File: src/rtl/func_sel_pkg.sv
// Shared constants for the AND/XOR function-select decoder.
package func_sel_pkg;

    // Select encodings of the observed function-select unit
    localparam logic FUNC_AND = 1'b0;
    localparam logic FUNC_XOR = 1'b1;

    // Decoder FSM state encodings
    localparam logic [1:0] IDLE    = 2'd0;
    localparam logic [1:0] COLLECT = 2'd1;
    localparam logic [1:0] REPORT  = 2'd2;

    // Select reported for a pair of surviving-hypothesis flags; only a lone XOR survivor reports XOR
    function automatic logic decodeSelect(input logic andPossible, input logic xorPossible);
        return (xorPossible && !andPossible) ? FUNC_XOR : FUNC_AND;
    endfunction

endpackage

File: src/rtl/func_sample_classifier.sv
// Tells whether one observed (op1, op2, out) sample is consistent with AND and/or XOR.
module func_sample_classifier (
    input  logic op1,
    input  logic op2,
    input  logic out,
    output logic andMatch,
    output logic xorMatch
);

    // Compare the observed output against each candidate function
    assign andMatch = (out == (op1 & op2));
    assign xorMatch = (out == (op1 ^ op2));

endmodule

File: src/rtl/func_select_decoder.sv
// Recovers the AND/XOR select of a function-select unit from a window of observed samples.
// Optional build macro: FUNC_SELECT_DECODER_EARLY_EXIT_EN -- report a conflict as soon as
// no function can explain the samples seen so far, instead of waiting for the full window.
module func_select_decoder
    import func_sel_pkg::*;
#(
    parameter int unsigned WINDOW = 8,
    parameter int unsigned CNT_W  = 4
) (
    input  logic             i_clk,
    input  logic             i_rst,
    input  logic             i_start,
    input  logic             i_valid,
    input  logic             i_op1,
    input  logic             i_op2,
    input  logic             i_funcOut,
    output logic             o_ready,
    output logic             o_done,
    output logic             o_funcSelect,
    output logic             o_ambiguous,
    output logic             o_conflict,
    output logic [CNT_W-1:0] o_sampleCount
);

`ifdef FUNC_SELECT_DECODER_EARLY_EXIT_EN
    localparam bit EARLY_EXIT = 1'b1;
`else
    localparam bit EARLY_EXIT = 1'b0;
`endif

    localparam logic [CNT_W-1:0] LAST_COUNT = CNT_W'(WINDOW);

    logic [1:0]       state, stateNext;
    logic [CNT_W-1:0] countNext;
    logic             andPossible, andPossibleNext;
    logic             xorPossible, xorPossibleNext;
    logic             funcSelectNext, ambiguousNext, conflictNext;
    logic             doneNext, readyNext;
    logic             andMatch, xorMatch;
    logic             andUpd, xorUpd, lastSample;
    logic [CNT_W-1:0] countUpd;

    func_sample_classifier uClassifier (
        .op1      (i_op1),
        .op2      (i_op2),
        .out      (i_funcOut),
        .andMatch (andMatch),
        .xorMatch (xorMatch)
    );

    // State, counter, hypothesis flags and all outputs
    always_ff @(posedge i_clk or posedge i_rst) begin
        if (i_rst) begin
            state         <= IDLE;
            o_sampleCount <= '0;
            andPossible   <= 1'b1;
            xorPossible   <= 1'b1;
            o_funcSelect  <= 1'b0;
            o_ambiguous   <= 1'b0;
            o_conflict    <= 1'b0;
            o_done        <= 1'b0;
            o_ready       <= 1'b0;
        end else begin
            state         <= stateNext;
            o_sampleCount <= countNext;
            andPossible   <= andPossibleNext;
            xorPossible   <= xorPossibleNext;
            o_funcSelect  <= funcSelectNext;
            o_ambiguous   <= ambiguousNext;
            o_conflict    <= conflictNext;
            o_done        <= doneNext;
            o_ready       <= readyNext;
        end
    end

    // Next-state, flag accumulation and result decision
    always_comb begin
        stateNext       = state;
        countNext       = o_sampleCount;
        andPossibleNext = andPossible;
        xorPossibleNext = xorPossible;
        funcSelectNext  = o_funcSelect;
        ambiguousNext   = o_ambiguous;
        conflictNext    = o_conflict;
        doneNext        = 1'b0;

        andUpd     = andPossible & andMatch;
        xorUpd     = xorPossible & xorMatch;
        countUpd   = o_sampleCount + CNT_W'(1);
        lastSample = (countUpd == LAST_COUNT) || (EARLY_EXIT && !andUpd && !xorUpd);

        if (i_start) begin
            // Start or restart from any state; a sample offered in this cycle is dropped
            stateNext       = COLLECT;
            countNext       = '0;
            andPossibleNext = 1'b1;
            xorPossibleNext = 1'b1;
            funcSelectNext  = 1'b0;
            ambiguousNext   = 1'b0;
            conflictNext    = 1'b0;
        end else begin
            case (state)
                IDLE: begin
                    stateNext = IDLE;
                end
                COLLECT: begin
                    if (i_valid) begin
                        countNext       = countUpd;
                        andPossibleNext = andUpd;
                        xorPossibleNext = xorUpd;
                        if (lastSample) begin
                            stateNext      = REPORT;
                            doneNext       = 1'b1;
                            funcSelectNext = decodeSelect(andUpd, xorUpd);
                            ambiguousNext  = andUpd & xorUpd;
                            conflictNext   = !andUpd && !xorUpd;
                        end
                    end
                end
                REPORT: begin
                    stateNext = IDLE;
                end
                default: begin
                    stateNext = IDLE;
                end
            endcase
        end

        readyNext = (stateNext == COLLECT);
    end

endmodule

File: config.mk
export PLATFORM = asap7
export DESIGN_NAME = func_select_decoder
export DESIGN_NICKNAME = d
export VERILOG_FILES = /design/src/rtl/func_sel_pkg.sv /design/src/rtl/func_sample_classifier.sv /design/src/rtl/func_select_decoder.sv
export SDC_FILE = /design/constraint.sdc
export NUM_CORES = 1
export LEC_CHECK = 0
export BUFFER_PORTS_ARGS = -buffer_cell BUFx2_ASAP7_75t_R
export CORE_MARGIN = 3
export CORE_UTILIZATION = 47
export CORNER = TC
export DETAILED_ROUTE_END_ITERATION = 6
export PLACE_DENSITY = 0.75
export SETUP_SLACK_MARGIN = 10.0
export SYNTH_ARGS = -nofsm -noshare
export SYNTH_HDL_FRONTEND = slang
export SYNTH_SLANG_ARGS = --single-unit
File: constraint.sdc
# times in ps, capacitances in fF
create_clock -name i_clk -period 225 [get_ports i_clk]
set_clock_uncertainty 15 [all_clocks]
set_input_delay 11.25 -clock i_clk [delete_from_list [all_inputs] [get_ports i_clk]]
set_output_delay 11.25 -clock i_clk [all_outputs]
set_load 5 [all_outputs]
Yosys cells after proc, flatten, opt, wreduce, memory -nomap -nowiden
Cells that the tools add are included.
- reduce and logical (&&, ||, !) cells: 9
- bitwise logic cells: 5
- muxes and demuxes: 30
- eq/ne operators: 5
- $add $sub $neg: 1
- operators by type and width (kind ; number):
    2-to-1 mux 1 bit ; 23
    2-to-1 mux 4 bit ; 3
    2-to-1 mux 2 bit ; 4
    nonzero test 2 bit ; 3
    adder 4 x 1 -> 4 bit, second input constant ; 1
    bitwise AND 1 bit ; 4
    == test 2 x 1 -> 1 bit, second input constant ; 2
    == test 4 bit, second input constant ; 1
    AND reduction 3 bit ; 1
    == test 1 bit ; 2
    logical AND 1 bit ; 2
    zero test 1 bit ; 2
    AND reduction 2 bit ; 1
    bitwise XOR 1 bit ; 1
- word-level logic and storage cells: 59
- output and inout port bits: 9
- input bits: 7
- flip-flop bits (word level): 13

Longest topological paths before layout
Gate-level depths: netlist of run 1.
- depth in word-level cells: 10
- gate-level depth with buffers: 4

Modules after synthesis
Synthesis of run 1 repeated with hierarchy kept, for this count alone.
- cell total of the unflattened synthesis: 64
- area, all modules: 9.171 µm²
- modules (own cells, without submodules) (module ; cells an instance ; area an instance (µm²) ; seq. area each (µm²) ; instances):
    func_select_decoder ; 60 ; 8.558 ; 4.170 ; 1
    func_sample_classifier ; 4 ; 0.612 ; 0.000 ; 1

Least setup slack after synthesis of run 1
Ideal clock, no wire load.
- kind: register -> register
- start: register o_sampleCount[3]
- end: register o_conflict
- arrival time: 201.5 ps
- library setup time: 28.3 ps
- path buffers: 0
- cell stages (with the launch flop): 5
- data required time: 181.7 ps
- period minus slack after synthesis: 244.8 ps
- path slack: -19.8 ps
- cell sequence: DFFASRHQNx1 -> INVx4 -> OR4x1 -> OR4x1 -> OAI22x1
- cells in the longest elaborated chain, start to end: 4
- RTL lines (element ; RTL line ; source):
    from (decl) ; func_select_decoder.sv:22 ; output logic [CNT_W-1:0] o_sampleCount
    from (signal assigned) ; func_select_decoder.sv:65 ; o_sampleCount <= countNext;
    adder 4 x 1 -> 4 bit ; func_select_decoder.sv:89 ; countUpd = o_sampleCount + CNT_W'(1);
    == test 4 bit ; func_select_decoder.sv:90 ; lastSample = (countUpd == LAST_COUNT) || (EARLY_EXIT && !andUpd && !xorUpd);
    nonzero test 2 bit (no source line) ; - ;
    AND reduction 3 bit (no source line) ; - ;
    to (signal assigned) ; func_select_decoder.sv:70 ; o_conflict <= conflictNext;
    to (decl) ; func_select_decoder.sv:21 ; output logic o_conflict,
Every way passes these cells.
A chain may end at the register's enable or synchronous reset.

Worst setup path in the final report of run 1
- start: register o_sampleCount[3]
- end: register o_funcSelect
- cells in the longest elaborated chain, start to end: 4
- RTL lines (element ; RTL line ; source):
    adder 4 x 1 -> 4 bit ; func_select_decoder.sv:89 ;
    == test 4 bit ; func_select_decoder.sv:90 ;
    nonzero test 2 bit (no source line) ; - ;
    AND reduction 3 bit (no source line) ; - ;
    to (signal assigned) ; func_select_decoder.sv:68 ; o_funcSelect <= funcSelectNext;
    to (decl) ; func_select_decoder.sv:19 ; output logic o_funcSelect,
Every way passes these cells.

==> summary.txt, run 1 <==
status -> finished, final reports clean
Final period util -> 96.7%
I/O Buffers -> 15
worst rel slew slack -> 69.6%
clock slew at reported path FFs -> 21 ps
Period minus WS final -> 218 ps
RSZ-0062 raised after global routing -> true
leading area contributor after synthesis -> DFFASRHQNx1
final core occ -> 72.5%
M4 wire len -> 21 um
top-level port count -> 16
Power Total -> 0.000107 W
initial standard-cell utilization of the core -> 51.9%
Fmax -> 4590 MHz
CP Data Required Time -> 231 ps
Filler cells -> 99
fin. max-slew vios -> 0
synthesis-to-layout area growth -> 39.7%
Die Wd -> 10.4 um
first-pass GRT wire length -> 322 um
number of H-tree levels -> 1
worst slew pin tran -> 97.3 ps
MaxCap Viol Count -> 0
CTS tree -> done
M2 wire length -> 63 um
die height -> 10.4 um
DRT Wirelength -> 206 um
Design Area, Final -> 12.7 um2
post-synthesis sequential area ratio -> 45.9%
final hold vios -> 0
DRC violations left -> 0
final setup violation count -> 0
crit path capture type -> register
Placed Instance Area -> 11.8 um2
Synth async-reset ratio -> 100%
Cell Rows -> 15
vias -> 689
Max IR drop VDD -> 2.29 mV
most frequent cell after synthesis -> DFFASRHQNx1
vias in the first global route -> 672
Cell Pwr Density -> 8430 nW/um2
largest net degree at the start of global routing -> 12
DR WL/cell -> 1.55 um
area share of the largest cell type after synthesis -> 45.9%
Cells after Synth -> 63
Top FF cell, synth -> DFFASRHQNx1
Ant. Diodes -> 0
Worst-Skew Late Latency -> 39 ps
synthesized area per cell -> 0.144 um2
Post-Syn Area -> 9.08 um2
unique cell type count in the Yosys netlist -> 22
gr usage total -> 2.33%
Core Area -> 17.5 um2
Root Buffer -> BUFx2
CTS Buffer Depth -> 2
WS Path Type -> register to register
routed length on M3 -> 106 um
worst-path fanout max -> 2
Placer Congestion -> 0.486
DRT Pass-1 Iters -> 3
number of vias per cell -> 5.18
DR iter-0 viols -> 1
clk sinks -> 11
Syn. warnings -> 1
Seq cells post-synth -> 11
Num CTS Buffers -> 3
DP HPWL -> 166 um
synth cell count leaders -> 11 x DFFASRHQNx1, 9 x INVx1, 5 x AND3x1, 4 x AO21x1, 4 x OR2x2
die area -> 108 um2
worst hold path type -> input pin to asynchronous set/reset pin
grt total ovfl -> 0
share of layout cells above drive strength 1 -> 47.6%
antenna-violating nets left -> 0
synth top area cells -> DFFASRHQNx1 46%, XNOR2x2 5.3%, AND3x1 4.8%, INVx1 4.3%, AO21x1 3.9%
final-stage net count -> 111
WP data arrival -> 224 ps
startpoint types -> register
Leakage -> 9.68 nW
## path summary, 6_finish.rpt
check                                             start                           end  slack, ps  depth (start not counted)
max                        o_sampleCount[3]$_DFFE_PP0P_      o_funcSelect$_DFFE_PP0P_          7                          4
max reg2reg                o_sampleCount[3]$_DFFE_PP0P_      o_funcSelect$_DFFE_PP0P_          7                          4
min                                               i_rst  o_sampleCount[2]$_DFFE_PP0P_          8                          4
max in group asynchronous                         i_rst       andPossible$_DFFE_PP1P_        136                          4
min in group i_clk                              i_valid             o_ready$_DFF_PP0_          9                          4
min reg2reg                    o_funcSelect$_DFFE_PP0P_      o_funcSelect$_DFFE_PP0P_         42                          1
## where the power goes
part	switching, W	total [W]	internal (W)
logic	0.0000146	0.0000281	0.0000135
clock network	0.0000188	0.0000368	0.0000180
registers	0.00000184	0.0000421	0.0000402
total	0.0000352	0.000107	0.0000717
## critical path, stage by stage, from the launching register on
cell	delay, ps
DFFASRHQNx1	72
INVx4	11
OR4x1	37
OR4x1	47
OAI22x1	18
## logic make-up (layout without fill, tap and decap cells)
group	count (synthesis)	count (layout)	share of synthesized area, %
DFF	11	11	45.9
and+or+nand+nor	21	21	23.9
buffers and inverters	14	44	8.19
xor gates and xnor gates	3	3	5.30
other	1	11	0.482
AOI/OAI and AO/OA	13	13	16.2
## registers in the layout, indices dropped and copies added (netlist names)
signal / count
o_ambiguous: 1
o_done: 1
o_conflict: 1
o_sampleCount: 4
o_ready: 1
xorPossible: 1
o_funcSelect: 1
andPossible: 1
## placed cells by master, fill, tap and decap left out, drive strengths merged, types with 3 or more instances in the layout
master     synthesis  routed
AO21               4       4
TIEHI              1      11
OA21               3       3
XNOR2              3       3
OR2                4       4
INV               13      13
AND3               5       5
DFFASRHQN         11      11
BUF                1      31
AOI21              3       3
## routing by layer
layer  part of all wire [%]  track usage (%)  vias up
M1                        -                -      275
M2                       31             4.02      363
M3                       51             4.58       39
M4                       10             1.64       12
M5                      6.8             1.18        0
M6                        0                0        0
M7                        0                0        -
## repair_timing
item,CTS,global route
setup buffers,0,3
endpoints found under the setup margin,2,4
resized for setup,0,1
pin swaps,2,4
endpoints found under the hold margin,18,0
hold buffers,5,0
## through the flow
step	hold slack, ps	instances	setup WS, ps	setup TNS [ps]
after floorplan	-0.953	73	-16.1	-32.0
after global placement	20.8	121	6.64	0
after detailed placement	21.1	121	4.02	0
after CTS	8.03	130	9.08	0
after global routing	8.60	133	4.43	0
final	8.45	133	7.32	0
## final cells by class
cell class,count,area (um2),area share [%]
repair buffers,27,2.07,16.3
inverters,13,0.656,5.17
flip-flops and latches,11,4.17,32.9
well taps,30,0.875,6.90
tie cells,11,0.481,3.79
multi-input cells,37,4.14,32.6
clock buffers,4,0.292,2.30
Power figures use the tool's default switching activity.
==> inputs of run 2 (changes only) <==
==> constraint.sdc (replaced) <==
# times in ps, capacitances in fF
create_clock -name i_clk -period 180 [get_ports i_clk]
set_clock_uncertainty 15 [all_clocks]
set_input_delay 9 -clock i_clk [delete_from_list [all_inputs] [get_ports i_clk]]
set_output_delay 9 -clock i_clk [all_outputs]
set_load 5 [all_outputs]
==> run 2 against run 1 <==
The flow now finishes with violations (negative setup slack); total power grew 33%; clock power is 28% higher; count of clock-buffer cells in the layout stayed put; global-route usage increased by 0.39 points; first-iteration DRC count increased to 12 times the previous value; critical path type unchanged.
==> summary.txt, run 2 (synthesis gave the netlist of run 1 again) <==
Largest register FFs -> 4 (unchanged)
die area -> 108 um2 (unchanged)
worst hold path type -> input pin to asynchronous set/reset pin (unchanged)
DRC violations left -> 0 (unchanged)
crit path capture type -> register (unchanged)
final hold vios -> 0 (unchanged)
Max IR drop VDD -> 3.17 mV (was 2.29 mV)
top-level port count -> 16 (unchanged)
register area -> 4.17 um2 (unchanged)
gr usage total -> 2.72% (was 2.33%)
Num CTS Buffers -> 3 (unchanged)
DRT Pass-1 Iters -> 2 (was 3)
Root Buffer -> BUFx2 (unchanged)
DR iter-0 viols -> 12 (was 1)
number of H-tree levels -> 1 (unchanged)
Fmax -> 4680 MHz (was 4590 MHz)
M2 usage -> 4.86% (was 4.02%)
initial standard-cell utilization of the core -> 51.9% (unchanged)
CP Data Required Time -> 187 ps (was 231 ps)
synthesis-to-layout area growth -> 63.9% (was 39.7%)
final-stage net count -> 126 (was 111)
Period minus WS final -> 214 ps (was 218 ps)
vias in the first global route -> 766 (was 672)
Power Total -> 0.000142 W (was 0.000107 W)
M3 Use GR -> 5.38% (was 4.58%)
M4 Use GR -> 1.94% (was 1.64%)
worst hold slack -> 4.86 ps (was 8.45 ps)
WS Path Type -> register to register (unchanged)
most frequent cells in the layout -> 22 x BUFx3, 16 x BUFx2, 11 x DFFASRHQNx1, 11 x TIEHIx1 (was 24 x BUFx2, 11 x DFFASRHQNx1, 11 x TIEHIx1)
Cell Pwr Density -> 9550 nW/um2 (was 8430 nW/um2)
largest net degree at the start of global routing -> 10 (was 12)
Cell Rows -> 15 (unchanged)
Biggest register -> o_sampleCount (unchanged)
I/O Buffers -> 15 (unchanged)
die height -> 10.4 um (unchanged)
DP HPWL -> 171 um (was 166 um)
first-pass GRT wire length -> 368 um (was 322 um)
placed cell count -> 129 (was 121)
fin. max-slew vios -> 0 (unchanged)
DR WL/cell -> 1.58 um (was 1.55 um)
share of layout cells above drive strength 1 -> 56.8% (was 47.6%)
grt total ovfl -> 0 (unchanged)
DRT Wirelength -> 234 um (was 206 um)
RSZ-0062 raised after global routing -> true (unchanged)
final setup violation count -> 15 (was 0)
TNS Setup -> -255 ps (was 0 ps)
status -> complete, but fails checks (was finished, final reports clean)
Placer Congestion -> 0.475 (was 0.486)
WP data arrival -> 221 ps (was 224 ps)
Die Wd -> 10.4 um (unchanged)
Ant. Diodes -> 0 (unchanged)
grt peak-use layer -> M3 (unchanged)
Filler cells -> 77 (was 99)
Leakage -> 14.9 nW (was 9.68 nW)
final core occ -> 85.1% (was 72.5%)
CTS Buffer Depth -> 2 (unchanged)
fin cells -> 148 (was 133)
clk sinks -> 11 (unchanged)
vias -> 752 (was 689)
final worst slack -> -33.8 ps (was 7.32 ps)
worst rel slew slack -> 87.2% (was 69.6%)
number of vias per cell -> 5.08 (was 5.18)
worst-path fanout max -> 2 (unchanged)
worst slew pin tran -> 40.9 ps (was 97.3 ps)
CTS tree -> done (unchanged)
antenna-violating nets left -> 0 (unchanged)
commonest non-fill, non-tap cell in the layout -> BUFx3 (was BUFx2)
Final period util -> 119% (was 96.7%)
Worst-Skew Late Latency -> 40 ps (was 39 ps)
clock slew at reported path FFs -> 21 ps (about the same)
failing checks -> negative setup slack
footprint of the multi-input gates -> 4.30 um2 (was 4.14 um2)
Core Area -> 17.5 um2 (unchanged)
startpoint types -> register (unchanged)
MaxCap Viol Count -> 0 (unchanged)
-- run 2: cell count changes in the layout (fill, tap and decap cells not counted) --
| cell | previous run | this run |
|---|---|---|
| AND3x1 | 5 | 4 |
| AND3x4 | 0 | 1 |
| AO21x1 | 3 | 4 |
| AO21x2 | 1 | 0 |
| BUFx12f | 0 | 1 |
| BUFx2 | 24 | 16 |
| BUFx3 | 7 | 22 |
| BUFx6f | 0 | 7 |
| INVx1 | 9 | 7 |
| INVx2 | 3 | 5 |
| NAND2x1 | 2 | 1 |
| NAND2x2 | 0 | 1 |
-- run 2: path summary, 6_finish.rpt --
kind / from / end / slack (ps) / cells past startpoint
min in group i_clk: i_op1 / o_conflict$_DFFE_PP0P_ / 7 / 4
worst min register to register: o_conflict$_DFFE_PP0P_ / o_conflict$_DFFE_PP0P_ / 55 / 2
worst max register to register: o_sampleCount[3]$_DFFE_PP0P_ / o_conflict$_DFFE_PP0P_ / -34 / 4
worst min-delay path: i_rst / xorPossible$_DFFE_PP1P_ / 5 / 5
max in group asynchronous: i_rst / andPossible$_DFFE_PP1P_ / 119 / 5
worst max-delay path: o_sampleCount[3]$_DFFE_PP0P_ / o_conflict$_DFFE_PP0P_ / -34 / 4
-- run 2: layer usage --
layer | wire (um) | share of wire [%] | vias up
M1 | - | - | 305
M2 | 83 | 35 | 393
M3 | 116 | 50 | 44
M4 | 23 | 9.8 | 10
M5 | 10 | 4.3 | 0
M6 | 0 | 0 | 0
M7 | 0 | 0 | -
-- run 2: power by group --
part            total, W  internal, W  switching [W]
Combinational  0.0000429    0.0000226      0.0000204
Sequential     0.0000522    0.0000503     0.00000194
Clock          0.0000471    0.0000225      0.0000246
Total           0.000142    0.0000953      0.0000469
-- run 2: layout make-up --
class	instances	area share, %
flip-flops and latches	11	28.0
well taps	30	5.88
inverters	13	4.60
tie cells	11	3.23
repair buffers	42	27.4
multi-input cells	37	28.9
clock buffers	4	1.96
-- run 2: critical path, stage by stage, from the launching register on --
cell         delay, ps
DFFASRHQNx1         71
INVx4               10
OR4x1               36
OR4x1               46
OAI22x1             17
-- run 2: through the flow --
stage	setup WS [ps]	area, um2
after CTS	-33.0	14.6
after global placement	-38.6	12.6
after floorplan	-61.0	9.64
after detailed placement	-39.8	12.6
final	-33.8	14.9
after global routing	-36.6	14.9
-- run 2: repair_timing --
action | CTS | global route
pin swaps | 11 | 3
setup buffers | 7 | 4
hold buffers | 6 | 0
hold endpoints to repair | 18 | 0
setup endpoints to repair | 20 | 20
gates resized for setup | 24 | 4
==> inputs of run 3 (changes only) <==
--- a/config.mk
+++ b/config.mk
@@ -9,6 +9,7 @@
 export CORE_MARGIN = 3
 export CORE_UTILIZATION = 47
 export CORNER = TC
+export CTS_CLUSTER_DIAMETER = 20
 export DETAILED_ROUTE_END_ITERATION = 6
 export PLACE_DENSITY = 0.75
 export SETUP_SLACK_MARGIN = 10.0
--- a/constraint.sdc
+++ b/constraint.sdc
@@ -3,4 +3,4 @@
 set_clock_uncertainty 15 [all_clocks]
 set_input_delay 9 -clock i_clk [delete_from_list [all_inputs] [get_ports i_clk]]
 set_output_delay 9 -clock i_clk [all_outputs]
-set_load 5 [all_outputs]
+set_load 1 [all_outputs]
==> run 3 against run 2 <==
The run still ends with negative setup slack unresolved; worst hold slack got worse by 0.42 ps; count of clock-buffer cells in the layout unchanged; total power shrank 4.1%; die area is the same; non-clock buffer count fell by 9; first-iteration DRC count is 42% higher; final cell count down 6.1%; critical path type unchanged; critical endpoint unchanged.
==> summary.txt, run 3 (synthesis gave the netlist of run 1 again) <==
CP Data Required Time -> 188 ps (was 187 ps)
number of H-tree levels -> 1 (unchanged)
final core occ -> 78.1% (was 85.1%)
reg-to-reg critical path startpoint -> o_sampleCount[3]$_DFFE_PP0P_ (unchanged)
failing checks -> negative setup slack (unchanged)
startpoint types -> register (unchanged)
most frequent cells in the layout -> 18 x BUFx2, 16 x BUFx3, 11 x DFFASRHQNx1, 11 x TIEHIx1, 7 x INVx1 (was 22 x BUFx3, 16 x BUFx2, 11 x DFFASRHQNx1, 11 x TIEHIx1)
CTS Buffer Depth -> 2 (unchanged)
Root Buffer -> BUFx2 (unchanged)
WP data arrival -> 222 ps (was 221 ps)
DRT Pass-1 Iters -> 2 (unchanged)
Cell Pwr Density -> 9980 nW/um2 (was 9550 nW/um2)
crit path cell chain -> INVx4, OR4x1, OR4x1, OAI22x1 (unchanged)
final worst slack -> -34.6 ps (was -33.8 ps)
R2R Path End -> o_conflict$_DFFE_PP0P_ (unchanged)
top-level port count -> 16 (unchanged)
M2 wire length -> 67 um (was 83 um)
DR iter-0 viols -> 17 (was 12)
DR WL/cell -> 1.54 um (was 1.58 um)
Leakage -> 12.0 nW (was 14.9 nW)
Core Area -> 17.5 um2 (unchanged)
Biggest register -> o_sampleCount (unchanged)
MaxCap Viol Count -> 0 (unchanged)
Max IR drop VDD -> 2.69 mV (was 3.17 mV)
Cell Rows -> 15 (unchanged)
Crit-path slowest cell -> DFFASRHQNx1 (unchanged)
CTS tree -> done (unchanged)
Fmax -> 4660 MHz (was 4680 MHz)
Final period util -> 119% (about the same)
TNS Setup -> -249 ps (was -255 ps)
Largest register FFs -> 4 (unchanged)
Ant. Diodes -> 0 (unchanged)
crit path capture type -> register (unchanged)
Worst-Skew Late Latency -> 41 ps (was 40 ps)
gr usage total -> 2.44% (was 2.72%)
initial standard-cell utilization of the core -> 51.9% (unchanged)
worst slew pin tran -> 96.8 ps (was 40.9 ps)
number of vias per cell -> 5.05 (was 5.08)
Num CTS Buffers -> 3 (unchanged)
routed length on M3 -> 108 um (was 116 um)
share of layout cells above drive strength 1 -> 53.2% (was 56.8%)
M4 wire len -> 18 um (was 23 um)
worst rel slew slack -> 69.8% (was 87.2%)
die area -> 108 um2 (unchanged)
final hold vios -> 0 (unchanged)
Die Wd -> 10.4 um (unchanged)
fin cells -> 139 (was 148)
die height -> 10.4 um (unchanged)
DP HPWL -> 170 um (was 171 um)
I/O Buffers -> 15 (unchanged)
Period minus WS final -> 215 ps (was 214 ps)
WS Path Type -> register to register (unchanged)
clk sinks -> 11 (unchanged)
RSZ-0062 raised after global routing -> true (unchanged)
CP max stage delay -> 72 ps (was 71 ps)
worst-path fanout max -> 2 (unchanged)
largest net degree at the start of global routing -> 12 (was 10)
status -> complete, but fails checks (unchanged)
clock slew at reported path FFs -> 22 ps (was 21 ps)
vias in the first global route -> 715 (was 766)
grt total ovfl -> 0 (unchanged)
commonest non-fill, non-tap cell in the layout -> BUFx2 (was BUFx3)
final setup violation count -> 15 (unchanged)
flop-to-flop setup slack -> -35 ps (was -34 ps)
antenna-violating nets left -> 0 (unchanged)
first-pass GRT wire length -> 325 um (was 368 um)
DRC violations left -> 0 (unchanged)
placed cell count -> 126 (was 129)
worst hold slack -> 4.44 ps (was 4.86 ps)
vias -> 702 (was 752)
final-stage net count -> 117 (was 126)
Worst path most repeated cell -> OR4x1 (unchanged)
Place WS -> -39.7 ps (was -39.8 ps)
worst hold path type -> input pin to asynchronous set/reset pin (unchanged)
worst reg2reg path depth -> 4 (unchanged)
synthesis-to-layout area growth -> 50.4% (was 63.9%)
DRT Wirelength -> 214 um (was 234 um)
fin. max-slew vios -> 0 (unchanged)
Placer Congestion -> 0.495 (was 0.475)
-- run 3: repair_timing --
item / in CTS / in global routing
hold buffers: 5 / 0
setup buffers: 2 / 5
pin swaps: 8 / 0
hold endpoints to repair: 19 / 0
gates resized for setup: 10 / 2
endpoints found under the setup margin: 17 / 18
cloned: 0 / 0
-- run 3: stage by stage --
stage	power (W)	instance area, um2
after floorplan	0.0000763	9.64
after global placement	0.0000864	12.3
after detailed placement	0.0000867	12.3
after CTS	0.000136	13.4
after global routing	0.000140	13.7
final	0.000136	13.7
-- run 3: layout make-up --
class / count / area [um2]
Multi-Input combinational cell: 37 / 4.30
Sequential cell: 11 / 4.17
Fill cell: 82 / 3.83
Timing Repair Buffer: 33 / 2.86
Tap cell: 30 / 0.875
Inverter: 13 / 0.685
Tie cell: 11 / 0.481
Clock buffer: 4 / 0.292
-- run 3: where the power goes --
| part | switching, W | internal, W | total, W |
|---|---|---|---|
| registers | 0.00000189 | 0.0000503 | 0.0000522 |
| logic | 0.0000174 | 0.0000190 | 0.0000364 |
| clock network | 0.0000253 | 0.0000225 | 0.0000478 |
| total | 0.0000446 | 0.0000918 | 0.000136 |
-- run 3: per-layer routing --
layer / track usage, % / share of wire, % / vias up
M4: 1.42 / 8.4 / 15
M5: 1.84 / 8.9 / 0
M3: 4.91 / 50 / 35
M1: - / - / 287
M6: 0 / 0 / 0
M7: 0 / 0 / -
M2: 3.83 / 31 / 365
-- run 3: how the worst max path moves through the flow --
stage	start	end	slack, ps	cells past startpoint
after floorplan	o_sampleCount[3]$_DFFE_PP0P_	o_conflict$_DFFE_PP0P_	-51	4
after global placement	o_sampleCount[3]$_DFFE_PP0P_	o_funcSelect$_DFFE_PP0P_	-38	4
after detailed placement	o_sampleCount[3]$_DFFE_PP0P_	o_conflict$_DFFE_PP0P_	-40	4
after CTS	o_sampleCount[3]$_DFFE_PP0P_	o_conflict$_DFFE_PP0P_	-34	4
after global routing	o_sampleCount[3]$_DFFE_PP0P_	o_conflict$_DFFE_PP0P_	-39	4
final	o_sampleCount[3]$_DFFE_PP0P_	o_conflict$_DFFE_PP0P_	-35	4
-- run 3: worst max-delay path: cells and delay by family, from the launching register on --
family / cells / cell delay (ps)
AND/OR/NAND/NOR: 2 / 82
AO/OA/AOI/OAI: 1 / 17
buffers and inverters: 1 / 10
flip-flops: 1 / 72
